`config.mk`:
```
export PLATFORM = asap7
export DESIGN_NAME = fix_msg_buffer
export DESIGN_NICKNAME = d
export VERILOG_FILES = /design/src/rtl/fix_msg_buffer.sv
export SDC_FILE = /design/constraint.sdc
export NUM_CORES = 2
export LEC_CHECK = 0
export BUFFER_PORTS_ARGS = -buffer_cell BUFx4_ASAP7_75t_R
export CORE_ASPECT_RATIO = 0.75
export CORE_MARGIN = 2
export CORE_UTILIZATION = 50
export CORNER = WC
export DETAILED_ROUTE_END_ITERATION = 6
export PLACE_DENSITY = 0.68
export SLEW_MARGIN = 20
export SYNTH_ARGS = -nofsm -noshare
export SYNTH_HDL_FRONTEND = slang
export SYNTH_SLANG_ARGS = --single-unit
```
`constraint.sdc`:
```
# times in ps, capacitances in fF
create_clock -name clk -period 700 [get_ports clk]
set_clock_uncertainty 20 [all_clocks]
set_input_delay 35 -clock clk [delete_from_list [all_inputs] [get_ports clk]]
set_output_delay 35 -clock clk [all_outputs]
set_load 5 [all_outputs]
```
`src/rtl/fix_msg_buffer.sv`:
```
// FIX message store: captures one encoder byte-stream into RAM,
// flags completion, and replays the bytes as the host drains them.
module fix_msg_buffer #(
    parameter int         DEPTH   = 256,
    parameter logic [7:0] CMD_ARM = 8'h11,
    parameter logic [7:0] CMD_CLR = 8'hDD
) (
    input  logic       clk,
    input  logic       reset,
    input  logic [7:0] session_initiate,
    input  logic       in_valid,
    input  logic [7:0] in_data,
    input  logic       in_last,
    output logic       in_ready,
    input  logic       read_request,
    output logic [7:0] data_out_2,
    output logic [7:0] final_index,
    output logic       fix_message_sent,
    output logic       overflow
);

    localparam int         AW       = (DEPTH > 1) ? $clog2(DEPTH) : 1;
    localparam logic [7:0] LAST_IDX = 8'(DEPTH - 1);

    typedef enum logic [1:0] {
        IDLE,
        FILL,
        READY
    } state_t;

    state_t     state;
    state_t     state_next;

    logic [7:0] mem [DEPTH];
    logic [7:0] wr_ptr;
    logic [7:0] rd_ptr;

    logic       cmd_arm;
    logic       cmd_clr;
    logic       cmd_any;
    logic       wr_en;
    logic       wr_end;
    logic       rd_adv;

    assign cmd_arm  = (session_initiate == CMD_ARM);
    assign cmd_clr  = (session_initiate == CMD_CLR);
    assign cmd_any  = cmd_arm | cmd_clr;
    assign in_ready = (state == FILL);

    // A command in the same cycle wins over any write or read advance.
    assign wr_en  = in_valid & in_ready & ~cmd_any;
    // The message ends on in_last, or is cut off when the RAM is full.
    assign wr_end = wr_en & (in_last | (wr_ptr == LAST_IDX));
    // Read pointer saturates on the last stored byte.
    assign rd_adv = (state == READY) & read_request & ~cmd_any
                  & (rd_ptr < final_index);

    // Next-state decode: commands first, then end of capture.
    always_comb begin
        state_next = state;
        if (cmd_clr) begin
            state_next = IDLE;
        end else if (cmd_arm) begin
            state_next = FILL;
        end else if (wr_end) begin
            state_next = READY;
        end
    end

    // State register.
    always_ff @(posedge clk) begin
        if (reset) begin
            state <= IDLE;
        end else begin
            state <= state_next;
        end
    end

    // Pointers, completion flags and registered read port.
    always_ff @(posedge clk) begin
        if (reset) begin
            wr_ptr           <= '0;
            rd_ptr           <= '0;
            final_index      <= '0;
            fix_message_sent <= 1'b0;
            overflow         <= 1'b0;
            data_out_2       <= '0;
        end else begin
            data_out_2 <= mem[rd_ptr[AW-1:0]];
            if (cmd_any) begin
                wr_ptr           <= '0;
                rd_ptr           <= '0;
                final_index      <= '0;
                fix_message_sent <= 1'b0;
                overflow         <= 1'b0;
            end else begin
                if (wr_en) begin
                    // Hold at the top so the pointer never leaves the RAM.
                    if (wr_ptr != LAST_IDX) begin
                        wr_ptr <= wr_ptr + 8'd1;
                    end
                    if (wr_end) begin
                        final_index      <= in_last ? wr_ptr : LAST_IDX;
                        fix_message_sent <= 1'b1;
                        overflow         <= overflow | ~in_last;
                    end
                end
                if (rd_adv) begin
                    rd_ptr <= rd_ptr + 8'd1;
                end
            end
        end
    end

    // Message RAM write port; contents are never reset.
    always_ff @(posedge clk) begin
        if (wr_en) begin
            mem[wr_ptr[AW-1:0]] <= in_data;
        end
    end

endmodule

```
==> results_dict.tcl <==
set metrics [dict create \
    grt_pass1_wl_um 53100 \
    fin_util_pct 52.7 \
    slew_headroom_pct 24.8 \
    numPortBuffers 39 \
    hold_class "input port to flop" \
    finalSetupTns_ps -21.3 \
    status "finished, violations left" \
    required_ps 814 \
    cp_data_arrival_time_ps 830 \
    numCtsBuffers 106 \
    hold_slack_ps 25.4 \
    drc_errors 0 \
    drt_first_pass_iters 5 \
    cts_root_buf "BUFx16f" \
    drt_iter0_drc 2765 \
    vias 99600 \
    nets 10700 \
    fmax_ghz 1.40 \
    worst_pin_slew_ps 241 \
    syn_nets 11100 \
    rsz0062_at_grt "yes" \
    grt_max_degree 73 \
    cp-end-kind "flop" \
    dieArea_um2 3270 \
    cp-start-kind "flop" \
    synthCells 11100 \
    clkLatencyLatePin_ps 147 \
    post-dp-hpwl_um 24100 \
    cap_violations 0 \
    htree_levels 3 \
    io_pins 40 \
    setup_viol 2 \
    ant_nets 0 \
    drive_gt1_share_pct 21.9 \
    fin_ws_ps -15.3 \
    async_flop_share_pct 0 \
    grt_pass1_vias 83400 \
    clock-sinks 2083 \
    area_delta_synth_final_pct 4.31 \
    maxSlewViolCount 0 \
    route.m4.wl_um 5810 \
    final_cell_area_um2 1470 \
    ys.flop_type "DFFHQNx1" \
    hold_viol_final 0 \
    coreArea_um2 2790 \
    postRouteWirelength_um 37600 \
    m2_length_um 14300 \
    dp_cells 11000 \
    initial_core_util_pct 50.5 \
    n_antenna_cell 0 \
    globalplace.congestion 0.605 \
    grt_usage_pct 13.1 \
    netlist_area_um2 1410 \
    fin_crit_sh_pct 102 \
    synth_cell_types 37 \
    crit_type "flop to flop" \
    ys_ff_latch 2083 \
    fp.dieW_um 65.3 \
    powerDensity_nw_per_um2 3690 \
    vias_per_cell 8.83 \
    path_max_fanout 20 \
    gr-total-overflow 0 \
    die_h_um 50.0 \
    clockBufferDepth 3 \
    clk_pin_slew_ps 24 \
    row_count 169 \
    fillers 13400 \
    leakagePower_uw 20.9 \
    m3_length_um 16800 \
    wire_per_inst_um 3.33 \
    synth_warnings 1 \
    peakVddDrop_uv 2750 \
    yosysSeqAreaShare_pct 43.0 \
    post-route-min-period_ps 715 \
    dpl-instance-area_um2 1390 \
    cts_tree "built" \
    syn-mean-instance-area_um2 0.127 \
    instances_no_fill 11300 \
    violations "negative setup slack" \
]
-- worst paths after layout --
| kind | start | end | slack [ps] | cells past startpoint |
|---|---|---|---|---|
| min | in_last | final_index[5] | 25 | 6 |
| min reg2reg | final_index[5] | final_index[5] | 67 | 1 |
| max reg2reg | rd_ptr[1] | data_out_2[1] | -15 | 11 |
| max | rd_ptr[1] | data_out_2[1] | -15 | 11 |
-- per-layer routing --
layer,vias up,share of wire (%),track usage (%)
M2,55100,38,33.2
M6,2,0.085,0.0224
M1,36300,-,-
M3,7540,45,24.8
M7,-,0.024,0.0321
M4,508,15,4.61
M5,27,1.7,1.51
-- cell usage after synthesis (26+ instances only) --
| cell | count | area, um2 |
|---|---|---|
| AND4x1 | 26 | 2.65 |
| OR4x1 | 116 | 11.8 |
| OA21x2 | 119 | 12.1 |
| AND3x1 | 335 | 29.3 |
| OA211x2 | 686 | 80.0 |
| NOR2x1 | 1896 | 166 |
| BUFx3 | 189 | 16.5 |
| BUFx2 | 965 | 70.3 |
| OR2x2 | 238 | 20.8 |
| NAND2x1 | 714 | 62.5 |
| AND2x2 | 335 | 29.3 |
| OA33x2 | 52 | 7.58 |
| DFFHQNx1 | 2083 | 607 |
| OR3x1 | 67 | 5.86 |
| INVx1 | 536 | 23.4 |
| AO33x2 | 30 | 4.37 |
| OAI21x1 | 91 | 10.6 |
| AO21x1 | 2292 | 201 |
| AOI211x1 | 184 | 32.2 |
| AO221x1 | 34 | 4.96 |
-- metrics by stage --
stage	worst slack (ps)	total power, uW
floorplan	117	2940
global placement	-4.14	2960
detailed placement	-2.75	2960
CTS	-0.0154	5430
global route	-7.09	5510
finish	-15.3	5440
-- worst max-delay path: stages, from the launching register on --
cell	delay, ps
DFFHQNx3	130
BUFx6f	43
INVx4	14
BUFx6f	39
BUFx6f	51
OA211x2	52
AOI211x1	17
OR4x1	73
OA211x2	61
OR3x1	55
OA211x2	72
AO32x1	53
-- power by group --
part	internal (uW)	total, uW	switching [uW]	leakage [uW]
Sequential	2770	2780	1.96	6.86
Clock	1590	2560	973	1.41
Combinational	20.0	95.3	62.7	12.7
Total	4380	5440	1040	20.9
-- sequential cells by signal, indices dropped and copies added, names as in the netlist --
register,flops
state,2
overflow,1
data_out_2,8
final_index,8
wr_ptr,8
mem,2048
rd_ptr,8
-- layout make-up --
| class | instances | area (um2) | area share (%) |
|---|---|---|---|
| clock buffers | 188 | 63.4 | 4.31 |
| clock inverters | 9 | 1.34 | 0.0911 |
| inverters | 537 | 23.8 | 1.61 |
| multi-input cells | 7293 | 692 | 47.0 |
| flip-flops and latches | 2083 | 608 | 41.3 |
| well taps | 509 | 14.8 | 1.01 |
| repair buffers | 652 | 68.4 | 4.65 |
| repair inverters | 1 | 0.0875 | 0.00594 |
-- timing repair --
item | CTS | global route
gates cloned | 0 | 13
setup endpoints to repair | 5 | 9
setup buffers | 0 | 10
hold buffers | 56 | 0
hold endpoints to repair | 551 | 0
pin swaps | 0 | 15
-- kinds of logic (layout without fill, tap and decap cells) --
logic type	count (synthesis)	after routing	share of synthesized area, %
AO/OA/AOI/OAI	3555	3555	25.7
flip-flops	2083	2083	43.0
AND/OR/NAND/NOR	3730	3730	23.3
adder cells (fa/ha/maj)	2	2	0.0186
buffers and inverters	1698	1387	7.89
XOR/XNOR	6	6	0.0682
-- layout by cell type, fill, tap and decap left out, types with 26 or more instances in the layout --
cell type	synthesis	final
AND2x2	335	333
AND3x1	335	331
AND4x1	26	26
AO21x1	2292	2292
AO221x1	34	34
AO33x2	30	30
AOI211x1	184	184
BUFx10	0	36
BUFx12f	0	27
BUFx2	965	318
BUFx24	0	125
BUFx3	189	110
BUFx4	0	36
BUFx4f	3	38
BUFx5	0	37
BUFx6f	4	99
DFFHQNx1	2083	2076
INVx1	536	530
NAND2x1	714	714
NOR2x1	1896	1896
OA211x2	686	686
OA21x2	119	119
OA33x2	52	52
OAI21x1	91	91
OR2x2	238	238
OR3x1	67	67
OR4x1	116	116
Power figures use the tool's default switching activity.
